<file path="config.mk">
export PLATFORM = ihp-sg13g2
export DESIGN_NAME = parity_arbiter
export DESIGN_NICKNAME = d
export VERILOG_FILES = /design/src/rtl/parity_arbiter.sv
export SDC_FILE = /design/constraint.sdc
export NUM_CORES = 1
export LEC_CHECK = 0
export BUFFER_PORTS_ARGS = -buffer_cell sg13g2_buf_2
export CORE_AREA = 18 18 81 84
export DETAILED_ROUTE_END_ITERATION = 12
export DIE_AREA = 0 0 99 102
export PLACE_DENSITY = 0.84
export SETUP_SLACK_MARGIN = 0.3
export SYNTH_ARGS = -nofsm -noshare
export SYNTH_HDL_FRONTEND = slang
export SYNTH_SLANG_ARGS = --single-unit
</file>
<file path="constraint.sdc">
create_clock -name clk -period 3.8 [get_ports clk]
set_input_delay 0.76 -clock clk [delete_from_list [all_inputs] [get_ports clk]]
set_output_delay 0.76 -clock clk [all_outputs]
set_load 0.02 [all_outputs]
</file>
<file path="src/rtl/parity_arbiter.sv">
// Round-robin arbiter sharing one parity stage among four 7-bit requesters.
// The captured word plus parity is held for a single valid/ready consumer.
module parity_arbiter #(
    parameter bit ODD_PARITY = 1'b0
) (
    input  logic        clk,
    input  logic        rst,
    input  logic [3:0]  req,
    input  logic [27:0] req_data,
    output logic [3:0]  grant,
    output logic        out_valid,
    output logic [7:0]  out_data,
    output logic [1:0]  out_src,
    input  logic        out_ready
);

    typedef enum logic {IDLE, HOLD} state_t;

    state_t      r_state;
    logic [1:0]  r_last;
    logic [1:0]  w_win;
    logic        w_found;
    logic [6:0]  w_word;
    logic        w_par;

    // Search starts one past the last winner and wraps through all four sources.
    always_comb begin
        w_win   = 2'd0;
        w_found = 1'b0;
        for (int k = 0; k < 4; k++) begin
            if (!w_found && req[r_last + 2'(k + 1)]) begin
                w_win   = r_last + 2'(k + 1);
                w_found = 1'b1;
            end
        end
        w_word = req_data[w_win*7 +: 7];
        w_par  = (^w_word) ^ ODD_PARITY;
    end

    always_ff @(posedge clk or posedge rst) begin
        if (rst) begin
            r_state   <= IDLE;
            r_last    <= 2'd3;
            grant     <= 4'b0000;
            out_valid <= 1'b0;
            out_data  <= 8'h00;
            out_src   <= 2'd0;
        end else begin
            grant <= 4'b0000;
            case (r_state)
                IDLE: begin
                    if (w_found) begin
                        out_data  <= {w_par, w_word};
                        out_src   <= w_win;
                        r_last    <= w_win;
                        grant     <= 4'b0001 << w_win;
                        out_valid <= 1'b1;
                        r_state   <= HOLD;
                    end
                end
                HOLD: begin
                    if (out_valid && out_ready) begin
                        out_valid <= 1'b0;
                        r_state   <= IDLE;
                    end
                end
                default: r_state <= IDLE;
            endcase
        end
    end

endmodule
</file>
# Yosys cells after proc, flatten, opt, wreduce, memory -nomap -nowiden

Index checks and enable logic that the tools add are counted.

Register bits: 18
Bits of input ports: 35
Output and inout bits: 15
Logic and storage cells: 53

Add/sub/neg operators: 3
$mul: 1
Magnitude comparators: 4
Equal/unequal tests: 2
Shift-type cells: 2
Mux-type cells: 24
Bitwise logic cells: 1
Reductions and logical operators: 10

Operator list:

| operator                                               | number |
|---|---|
| variable part select 28 x 6 -> 7 bit                   | 1 |
| < comparator 2 x 3 -> 1 bit (second input constant)    | 4 |
| two-way mux 1 bit                                      | 12 |
| binary-select mux 1 bit (select 2 bit)                 | 4 |
| two-way mux 2 bit                                      | 4 |
| two-way mux 4 bit                                      | 2 |
| XOR reduction 7 bit                                    | 1 |
| multiplier 2 x 3 -> 5 bit (second input constant)      | 1 |
| adder 2 bit (second input constant)                    | 2 |
| logical AND 1 bit                                      | 4 |
| case mux 1 bit (2 select lines)                        | 2 |
| AND reduction 2 bit                                    | 2 |
| left shift 1 x 2 -> 4 bit (first input constant)       | 1 |
| zero test 1 bit                                        | 3 |
| adder 2 x 1 -> 2 bit (second input constant)           | 1 |
| inequality test 2 x 1 -> 1 bit (second input constant) | 1 |
| inequality test 2 bit (second input constant)          | 1 |
| NOT 1 bit                                              | 1 |

# Logic depth before layout (Yosys ltp)

Gate-level depths: netlist (run 1).

Word-level depth: 16
Gate-level depth with buffers: 9
Mapped depth without buffers: 8

# Worst setup path after synthesis (run 1)

OpenSTA, ideal clock, no wires.

Kind: input-to-reg
Start: input req[3]
End: register out_data[7]
Setup time: 122 ps
Data arrival time: 1884 ps
Required time: 3678 ps
Path slack: 1794 ps
Stages: 9
Path buffers: 1
Path through: nor2b_2 > a21oi_2 > o21ai_1 > buf_8 > mux4_1 > xor2_1 > xnor2_1 > xnor2_1 > mux2_1

Cells in the longest elaborated chain, start to end: 15
Elaborated cells on any way between the ends: 26
Those cells by class: mul (1); shift (1); mux (16); reduce/logical (8)

RTL lines:

| item                                    | RTL line | RTL |
|---|---|---|
| start, declared                         | 8        | `input logic [3:0] req,` |
| binary-select mux 1 bit (select 2 bit)  | 31       | `if (!w_found && req[r_last + 2'(k + 1)]) begin` |
| two-way mux 1 bit (not written as such) | 31       |  |
| two-way mux 1 bit                       | 31       |  |
| zero test 1 bit                         | 31       |  |
| logical AND 1 bit                       | 31       |  |
| two-way mux 1 bit                       | 31       |  |
| zero test 1 bit                         | 31       |  |
| logical AND 1 bit                       | 31       |  |
| two-way mux 1 bit                       | 31       |  |
| zero test 1 bit                         | 31       |  |
| logical AND 1 bit                       | 31       |  |
| two-way mux 2 bit                       | 31       |  |
| multiplier 2 x 3 -> 5 bit               | 36       | `w_word = req_data[w_win*7 +: 7];` |
| variable part select 28 x 6 -> 7 bit    | 36       |  |
| XOR reduction 7 bit                     | 37       | `w_par = (^w_word) ^ ODD_PARITY;` |
| end signal, assigned                    | 53       | `out_data <= {w_par, w_word};` |
| end, declared                           | 12       | `output logic [7:0] out_data,` |

Parallel ways exist; a longest one is shown, timed or not. The select of a mux whose other input is x is not followed.
A chain may end at the register's enable or synchronous reset.

# Worst setup path in the final report (run 1)

Same ends and word-level chain as after synthesis.

==> results of run 1 <==
-- worst max-delay path by stage --
| stage | startpoint | end | slack (ps) | depth (start not counted) |
|---|---|---|---|---|
| 5_1_grt | req[3] | out_data[7] | 1470 | 10 |
| 3_5_place_dp | req[3] | out_data[7] | 1340 | 10 |
| 4_1_cts | req[3] | out_data[7] | 1540 | 10 |
| 3_3_place_gp | req[3] | out_data[7] | 1410 | 10 |
| 6_report | req[3] | out_data[7] | 1530 | 10 |
| 2_1_floorplan | req[3] | out_data[7] | 1790 | 9 |
-- power breakdown --
part,internal [mW],switching [mW]
Clock,0.0277,0.0404
Combinational,0.197,0.159
Sequential,0.371,0.0330
Total,0.595,0.232
-- cell usage after synthesis, drive strengths merged --
master / n / share of area
a21o: 2 / 0.015
a21oi: 4 / 0.024
a22oi: 2 / 0.012
and2: 2 / 0.010
and3: 1 / 0.0073
buf: 3 / 0.026
dfrbpq: 18 / 0.50
inv: 5 / 0.016
mux2: 9 / 0.095
mux4: 7 / 0.15
nand2: 2 / 0.0083
nand2b: 1 / 0.0052
nand3: 3 / 0.016
nand3b: 1 / 0.0073
nor2: 3 / 0.012
nor2b: 1 / 0.0073
nor3: 2 / 0.010
o21ai: 1 / 0.0052
or2: 3 / 0.017
xnor2: 4 / 0.033
xor2: 2 / 0.017
-- layer usage --
layer	wire [µm]	track usage	vias to the layer above
Metal1	-	-	409
Metal2	2430	0.162	305
Metal3	1320	0.0684	9
Metal4	50	0	0
Metal5	0	0	-
-- registers in the layout, indices dropped and copies added, names as in the netlist --
register	count
r_state	1
r_last	2
grant	4
out_data	8
out_valid	1
out_src	2
-- cell type report --
type / count / area, µm²
Sequential cell: 18 / 882
Timing Repair Buffer: 54 / 481
Clock inverter: 2 / 10.9
Inverter: 5 / 27.2
Multi-Input combinational cell: 50 / 795
Fill cell: 212 / 1770
Clock buffer: 5 / 45.4
-- metrics by stage --
| step | hold slack (ps) | cells | worst slack [ps] | power [mW] |
|---|---|---|---|---|
| after floorplan | 288 | 76 | 1790 | 0.672 |
| after global placement | 283 | 127 | 1410 | 0.753 |
| after detailed placement | 304 | 127 | 1340 | 0.768 |
| after CTS | 322 | 134 | 1540 | 0.836 |
| after global routing | 342 | 134 | 1470 | 0.875 |
| final | 316 | 134 | 1530 | 0.828 |
-- critical path: stages --
cell and delay, ps:
sg13g2_buf_2 80, sg13g2_nor2b_2 130, sg13g2_a21oi_2 40, sg13g2_o21ai_1 280, sg13g2_buf_1 290, sg13g2_mux4_1 320
sg13g2_xnor2_1 120, sg13g2_xnor2_1 110, sg13g2_xnor2_1 110, sg13g2_mux2_1 110
-- logic make-up (layout without fill, tap and decap cells) --
family / after synthesis / count (layout)
simple gates: 19 / 19
flops: 18 / 18
mux: 16 / 16
compound gates: 9 / 9
buf+inv: 8 / 66
xor+xnor: 6 / 6
==> impl_table.tex, run 1 <==
\begin{tabular}{lr}
\hline
Metric & Value \\
\hline
\multicolumn{2}{l}{\textbf{Logic synthesis}} \\
Parity-gate share of the synthesized area counting xor and xnor cells & 0.0498 \\
Post-synthesis cell type count & 26 \\
Fraction of the mapped netlist area in simple logic gates & 0.101 \\
Dominant combinational cell family by area after synthesis & multiplexers \\
Mapped Avg Cell Area & $\sim$23 µm² \\
Post-synthesis net count & $\sim$110 \\
Compound-cell area share of the yosys netlist & 0.0560 \\
Portion of the post-synthesis area used by sequential elements & 0.504 \\
Total number of yosys warnings & 1 \\
Post-synthesis cell count & 76 \\
Mux share of post-synthesis cell area & 0.248 \\
Mapped cell area & roughly 1700 µm² \\
Post-synthesis register bit count & 18 \\
\multicolumn{2}{l}{\textbf{Floorplanning}} \\
Core Region & between 4000 and 5000 µm² \\
Initial standard-cell utilization of the core & 0.436 \\
Number of top-level pins & 50 \\
Num rows & 17 \\
Die area & between 10000 and 15000 µm² \\
Die height & between 100 and 150 µm \\
Well-tap cell count & 0 \\
X dimension of the die & about 99 µm \\
\multicolumn{2}{l}{\textbf{GRT}} \\
Maximum number of pins on one net before global-route repair & 9 \\
All-layer global routing usage & 0.0552 \\
Vias in the first global route & 762 \\
Wire length of the first global-routing pass & 5870 µm \\
Number of antenna violations at the first check in global routing & 0 \\
Total overflow reported by the global router & 0 \\
\multicolumn{2}{l}{\textbf{Routing}} \\
Routed wire per std cell & 28.4 µm \\
Count of TritonRoute iterations in the first routing pass & 4 \\
Vias after detailed routing & about 720 \\
Routed vias/inst & around 5.4 \\
Number of nets with antenna violations after routing & 0 \\
Iteration-0 DRC count of the detailed router & 39 \\
Remaining routing DRC violations & 0 \\
Total routed wirelength & around 3800 µm \\
\multicolumn{2}{l}{\textbf{Placement}} \\
Post-DP HPWL & between 3000 and 4000 µm \\
Last weighted congestion value of the routability-driven placer & 0.454 \\
Area after detailed placement & 2180 µm² \\
Total of buffers placed on input and output ports & between 40 and 50 \\
\multicolumn{2}{l}{\textbf{Final layout}} \\
Share of cells above drive strength 1 & 0.440 \\
Top library cells by usage in the layout, fill and taps aside & sg13g2\_buf\_2 (54), sg13g2\_dfrbpq\_1 (18), sg13g2\_inv\_1 (7), sg13g2\_mux4\_1 (7), sg13g2\_mux2\_1 (7) \\
Inserted Diodes & 0 \\
Leading cell type in the layout, fill and taps excluded & sg13g2\_buf\_2 \\
Final \#Nets & about 170 \\
Final core area utilization & 0.559 \\
Area added between synthesis and finish & 28.1\% \\
Design area & approximately 2200 µm² \\
\multicolumn{2}{l}{\textbf{CTS}} \\
Post-CTS clock slew at the launch and capture registers of the worst setup and hold paths & roughly 60 ps \\
Post-cts gate resize count & 0 \\
Root buffer cell & sg13g2\_buf\_2 \\
Post-CTS setup buffer count & 0 \\
\# hold bufs at CTS & 0 \\
Maximum clock path buffer count & 2 \\
Number of buffers created by CTS & 5 \\
Clock latency of the later-clocked register in the worst-skew pair & 190 ps \\
CTS tree & built \\
Number of clock sinks & 18 \\
H-Tree Depth & 2 \\
\multicolumn{2}{l}{\textbf{Critical path}} \\
Crit path required time & about 3900 ps \\
WP data arrival & around 2300 ps \\
Peak fanout along the critical path & 8 \\
Element type at the critical path start & primary input \\
WS Path Type & primary input to flop \\
Crit end category & flop \\
Length in cells of the worst reg-to-reg path & 9 \\
R2R Setup Slk & 1990 ps \\
Reg2reg end & out\_data[7] \\
Crit Reg-Reg Startpoint & r\_last[1] \\
\multicolumn{2}{l}{\textbf{Worst hold path}} \\
Startpoint of the most critical hold path & out\_src[0] \\
Hold Path Depth & 2 \\
Type of the tightest min-delay check & flop to flop \\
Endpoint of the worst hold path & out\_src[0] \\
\multicolumn{2}{l}{\textbf{STA}} \\
Pin slew with the least headroom to its limit & approximately 330 ps \\
Pins over their fanout limit & 0 \\
Post-route minimum period & roughly 2300 ps \\
Hold violation total from the final report & 0 \\
Clock skew after layout & 8.78 ps \\
Final worst-path cycle share & 0.597 \\
Setup TNS Final & 0 ps \\
Worst slew margin relative to its limit & 0.868 \\
Number of setup violations in the final report & 0 \\
Fmax & roughly 440 MHz \\
Number of pins exceeding their max-slew limit in the final report & 0 \\
RSZ-0062 raised after global routing & false \\
\multicolumn{2}{l}{\textbf{Flow run}} \\
Max-cap violation count & 0 \\
\multicolumn{2}{l}{\textbf{Power}} \\
P\_leak & 127 nW \\
Power per standard cell area & approximately 370 nW/µm² \\
Worst ir drop on vdd & around 1.2 mV \\
\multicolumn{2}{l}{\textbf{Run status}} \\
Outcome & completed \\
\hline
\end{tabular}
Power figures use the tool's default switching activity.
==> run 2, diff against run 1 <==
Settings changed: ABC_AREA set to 1, CORE_AREA 18 18 81 84 to not set, CORE_ASPECT_RATIO set to 1.2, CORE_MARGIN set to 18, CORE_UTILIZATION set to 54, DIE_AREA 0 0 99 102 to not set, PLACE_DENSITY 0.84 to 0.89.
Clock period 3.8 ns to 2.1 ns, I/O delays scaled along.
==> impl_table.tex, run 2 <==
\begin{tabular}{lr}
\hline
Metric & Value \\
\hline
\multicolumn{2}{l}{\textbf{Logic synthesis}} \\
Portion of the post-synthesis area used by sequential elements & 0.310 (-0.194) \\
Mapped Avg Cell Area & 11.5 µm² (-50\%) \\
Post-synthesis net count & 282 (+150\%) \\
Most area-hungry cell type in the Yosys netlist & sg13g2\_dfrbpq\_1 \\
Total number of yosys warnings & 1 (unchanged) \\
Most common flop cell mapped by yosys & sg13g2\_dfrbpq\_1 \\
Area share of the largest cell type after synthesis & 0.310 (-0.194) \\
Post-synthesis cell type count & 25 (-3.8\%) \\
Post-synthesis cell count & 247 (+230\%) \\
Top cells by count, synth & sg13g2\_nand2\_1 (74), sg13g2\_nor2\_1 (33), sg13g2\_inv\_1 (28) \\
Most frequent cell after synthesis & sg13g2\_nand2\_1 \\
Mapped cell area & 2840 µm² (+63\%) \\
Post-synthesis register bit count & 18 (unchanged) \\
Leading cell types by total area after synthesis & sg13g2\_dfrbpq\_1 (31\%), sg13g2\_nand2\_1 (19\%), sg13g2\_nor2\_1 (8.4\%) \\
\multicolumn{2}{l}{\textbf{Placement}} \\
Last weighted congestion value of the routability-driven placer & 0.514 (+13\%) \\
Total of buffers placed on input and output ports & 49 (unchanged) \\
Placed Instances & 300 (+140\%) \\
Area after detailed placement & 3210 µm² (+47\%) \\
Post-DP HPWL & 4690 µm (+42\%) \\
\multicolumn{2}{l}{\textbf{Floorplanning}} \\
Die height & 115 µm (+13\%) \\
Core Region & 4970 µm² (+24\%) \\
Well-tap cell count & 0 (unchanged) \\
Number of top-level pins & 50 (unchanged) \\
Die area & 11800 µm² (+17\%) \\
Num rows & 20 (+3) \\
X dimension of the die & 102 µm (+3.3\%) \\
Initial standard-cell utilization of the core & 0.572 (+0.136) \\
\multicolumn{2}{l}{\textbf{Routing}} \\
Number of nets with antenna violations after routing & 0 (unchanged) \\
Count of TritonRoute iterations in the first routing pass & 4 (unchanged) \\
Remaining routing DRC violations & 0 (unchanged) \\
Vias after detailed routing & 1756 (+140\%) \\
Iteration-0 DRC count of the detailed router & 105 (+170\%) \\
Total routed wirelength & 6500 µm (+71\%) \\
Routed wire length on Metal3 & 2770 µm (+110\%) \\
Length of routed Metal4 wiring & 272 µm (+440\%) \\
Metal2 Routed Length & 3460 µm (+42\%) \\
Routed wire per std cell & 20.0 µm (-29\%) \\
Routed vias/inst & 5.42 (+0.45\%) \\
\multicolumn{2}{l}{\textbf{Critical path}} \\
Crit Reg-Reg Startpoint & r\_last[0] \\
Most Frequent Cell on Critical Path & sg13g2\_nand2\_1 \\
Crit-path cells & buf\_2, inv\_1, nand2\_2, nand2\_2, nor2\_2, nor2\_2, nand3\_1, nand3\_1, buf\_2, buf\_1, nand3\_1, nand2\_1, nor2\_2, nand2\_1, nand2\_2, nand2\_1, nand2\_1, nand2\_1, nand3\_1, nand2\_1 \\
Crit path required time & 2170 ps (-1700 ps) \\
Peak fanout along the critical path & 3 (-5) \\
Reg2reg end & out\_data[7] \\
Slowest CP cell & sg13g2\_nand3\_1 \\
WS Path Type & primary input to flop \\
Largest incremental delay on the critical path & 160 ps (-160 ps) \\
Count of buffering cells on the critical path with inverters included & 4 (+2) \\
Crit end category & flop \\
Element type at the critical path start & primary input \\
R2R Setup Slk & 310 ps (-1680 ps) \\
Cell class contributing the biggest share of worst-path delay & simple AND/OR/NAND/NOR gates \\
Length in cells of the worst reg-to-reg path & 20 (+11) \\
WP data arrival & 1880 ps (-460 ps) \\
\multicolumn{2}{l}{\textbf{STA}} \\
Hold violation total from the final report & 0 (unchanged) \\
Clock skew after layout & 3.06 ps (-5.72 ps) \\
Final worst-path cycle share & 0.864 \\
Number of setup violations in the final report & 0 (unchanged) \\
Worst slew margin relative to its limit & 0.878 (+0.00964) \\
Pin slew with the least headroom to its limit & 306 ps (-24.2 ps) \\
Setup TNS Final & 0 ps (unchanged) \\
RSZ-0062 raised after global routing & false \\
Pins over their fanout limit & 0 (unchanged) \\
Fmax & around 550 MHz \\
Number of pins exceeding their max-slew limit in the final report & 0 (unchanged) \\
Post-route minimum period & roughly 1800 ps \\
\multicolumn{2}{l}{\textbf{CTS}} \\
Number of buffers created by CTS & 5 (unchanged) \\
Number of clock sinks & 18 (unchanged) \\
Clock latency of the later-clocked register in the worst-skew pair & 180 ps (about the same) \\
Post-CTS clock slew at the launch and capture registers of the worst setup and hold paths & 40 ps (-20 ps) \\
CTS tree & built \\
Maximum clock path buffer count & 2 (unchanged) \\
H-Tree Depth & 2 (unchanged) \\
Root buffer cell & sg13g2\_buf\_4 \\
\multicolumn{2}{l}{\textbf{GRT}} \\
Wire length of the first global-routing pass & 9570 µm (+63\%) \\
All-layer global routing usage & 0.0699 (+0.0147) \\
Maximum number of pins on one net before global-route repair & 9 (unchanged) \\
Number of antenna violations at the first check in global routing & 0 (unchanged) \\
Total overflow reported by the global router & 0 (unchanged) \\
Vias in the first global route & 1720 (+130\%) \\
\multicolumn{2}{l}{\textbf{Worst hold path}} \\
Startpoint of the most critical hold path & out\_data[7] \\
Type of the tightest min-delay check & flop to flop \\
Endpoint of the worst hold path & out\_data[7] \\
Hold Path Depth & 2 (unchanged) \\
\multicolumn{2}{l}{\textbf{Final layout}} \\
Fill cells & 233 (+9.9\%) \\
Leading cell type in the layout, fill and taps excluded & sg13g2\_buf\_2 \\
Share of cells above drive strength 1 & 0.398 (-0.0422) \\
Largest registers & out\_data (8), grant (4) \\
Largest Register & out\_data \\
Final \#Nets & 359 (+110\%) \\
Top library cells by usage in the layout, fill and taps aside & sg13g2\_buf\_2 (55), sg13g2\_nand2\_1 (50), sg13g2\_nand2\_2 (40), sg13g2\_inv\_1 (29), sg13g2\_nor2\_1 (24) \\
Sequential cell area in the final layout & 885 µm² (+0.41\%) \\
Design area & 3660 µm² (+63\%) \\
Multi-input combinational cell area & 1740 µm² (+120\%) \\
Inserted Diodes & 0 (unchanged) \\
Fin cells & 324 (+140\%) \\
Flip-flop count of the largest register, all copies and words added & 8 (unchanged) \\
Area added between synthesis and finish & 28.6\% \\
\multicolumn{2}{l}{\textbf{Flow run}} \\
Max-cap violation count & 0 (unchanged) \\
\multicolumn{2}{l}{\textbf{Run status}} \\
Outcome & completed \\
\hline
\end{tabular}
[run 2: cell types whose count changed in the layout (fill, tap and decap cells not counted), sizes merged, moves of 2 or more]
cell / change
o21ai: +2
nor2b: +7
and2: -2
nor3: +5
inv: +26
mux4: -7
nor2: +36
mux2: -9
or2: -3
buf: +24
a21oi: +7
nand2: +88
nand3: +17
[run 2: cells by family after synthesis]
family	share of synthesized area
buffers and inverters	0.121
xor gates and xnor gates	0.0306
DFF	0.310
and+or+nand+nor	0.481
AOI/OAI and AO/OA	0.0574
[run 2: worst max path at each step]
| stage | startpoint | end | slack (ps) | cells past startpoint |
|---|---|---|---|---|
| after global placement | req[2] | out_data[7] | 150 | 16 |
| final | req[2] | out_data[7] | 290 | 20 |
| after floorplan | req[3] | out_data[7] | 450 | 15 |
| after CTS | r_last[0] | out_data[7] | 300 | 19 |
| after global routing | r_last[0] | out_data[7] | 150 | 20 |
| after detailed placement | req[3] | out_data[7] | 130 | 19 |
[run 2: layout make-up]
class                   instances  share of cell area
multi-input cells             190               0.475
repair buffers                 78               0.211
clock buffers                   5              0.0199
inverters                      31              0.0491
flip-flops and latches         18               0.242
clock inverters                 2             0.00298
[run 2: worst reg2reg max path, delay by kind of cell (launching register included)]
kind	cells	stage delay (ps)
buffers and inverters	4	350
flip-flops	1	200
AND/OR/NAND/NOR	16	1150
[run 2: per-layer routing]
layer | track usage | part of all wire
Metal2 | 0.174 | 0.53
Metal5 | 0 | 0
Metal4 | 0 | 0.042
Metal3 | 0.113 | 0.43
[run 2: timing repair]
item	in CTS	in global routing
pin swaps	1	20
hold endpoints to repair	0	0
endpoints found under the setup margin	1	1
hold buffers	0	0
resized for setup	5	44
setup buffers	5	12
[run 2: through the flow]
| step | hold WS, ps | util | setup slack [ps] |
|---|---|---|---|
| after floorplan | 270 | - | 454 |
| after global placement | 292 | 0.646 | 145 |
| after detailed placement | 290 | 0.646 | 128 |
| after CTS | 302 | 0.673 | 301 |
| after global routing | 327 | 0.735 | 153 |
| final | 300 | 0.735 | 287 |
Power of run 2 is left out: the tool's default activity adds up to more than one toggle a clock period on the data nets, which glitch-free logic cannot reach.
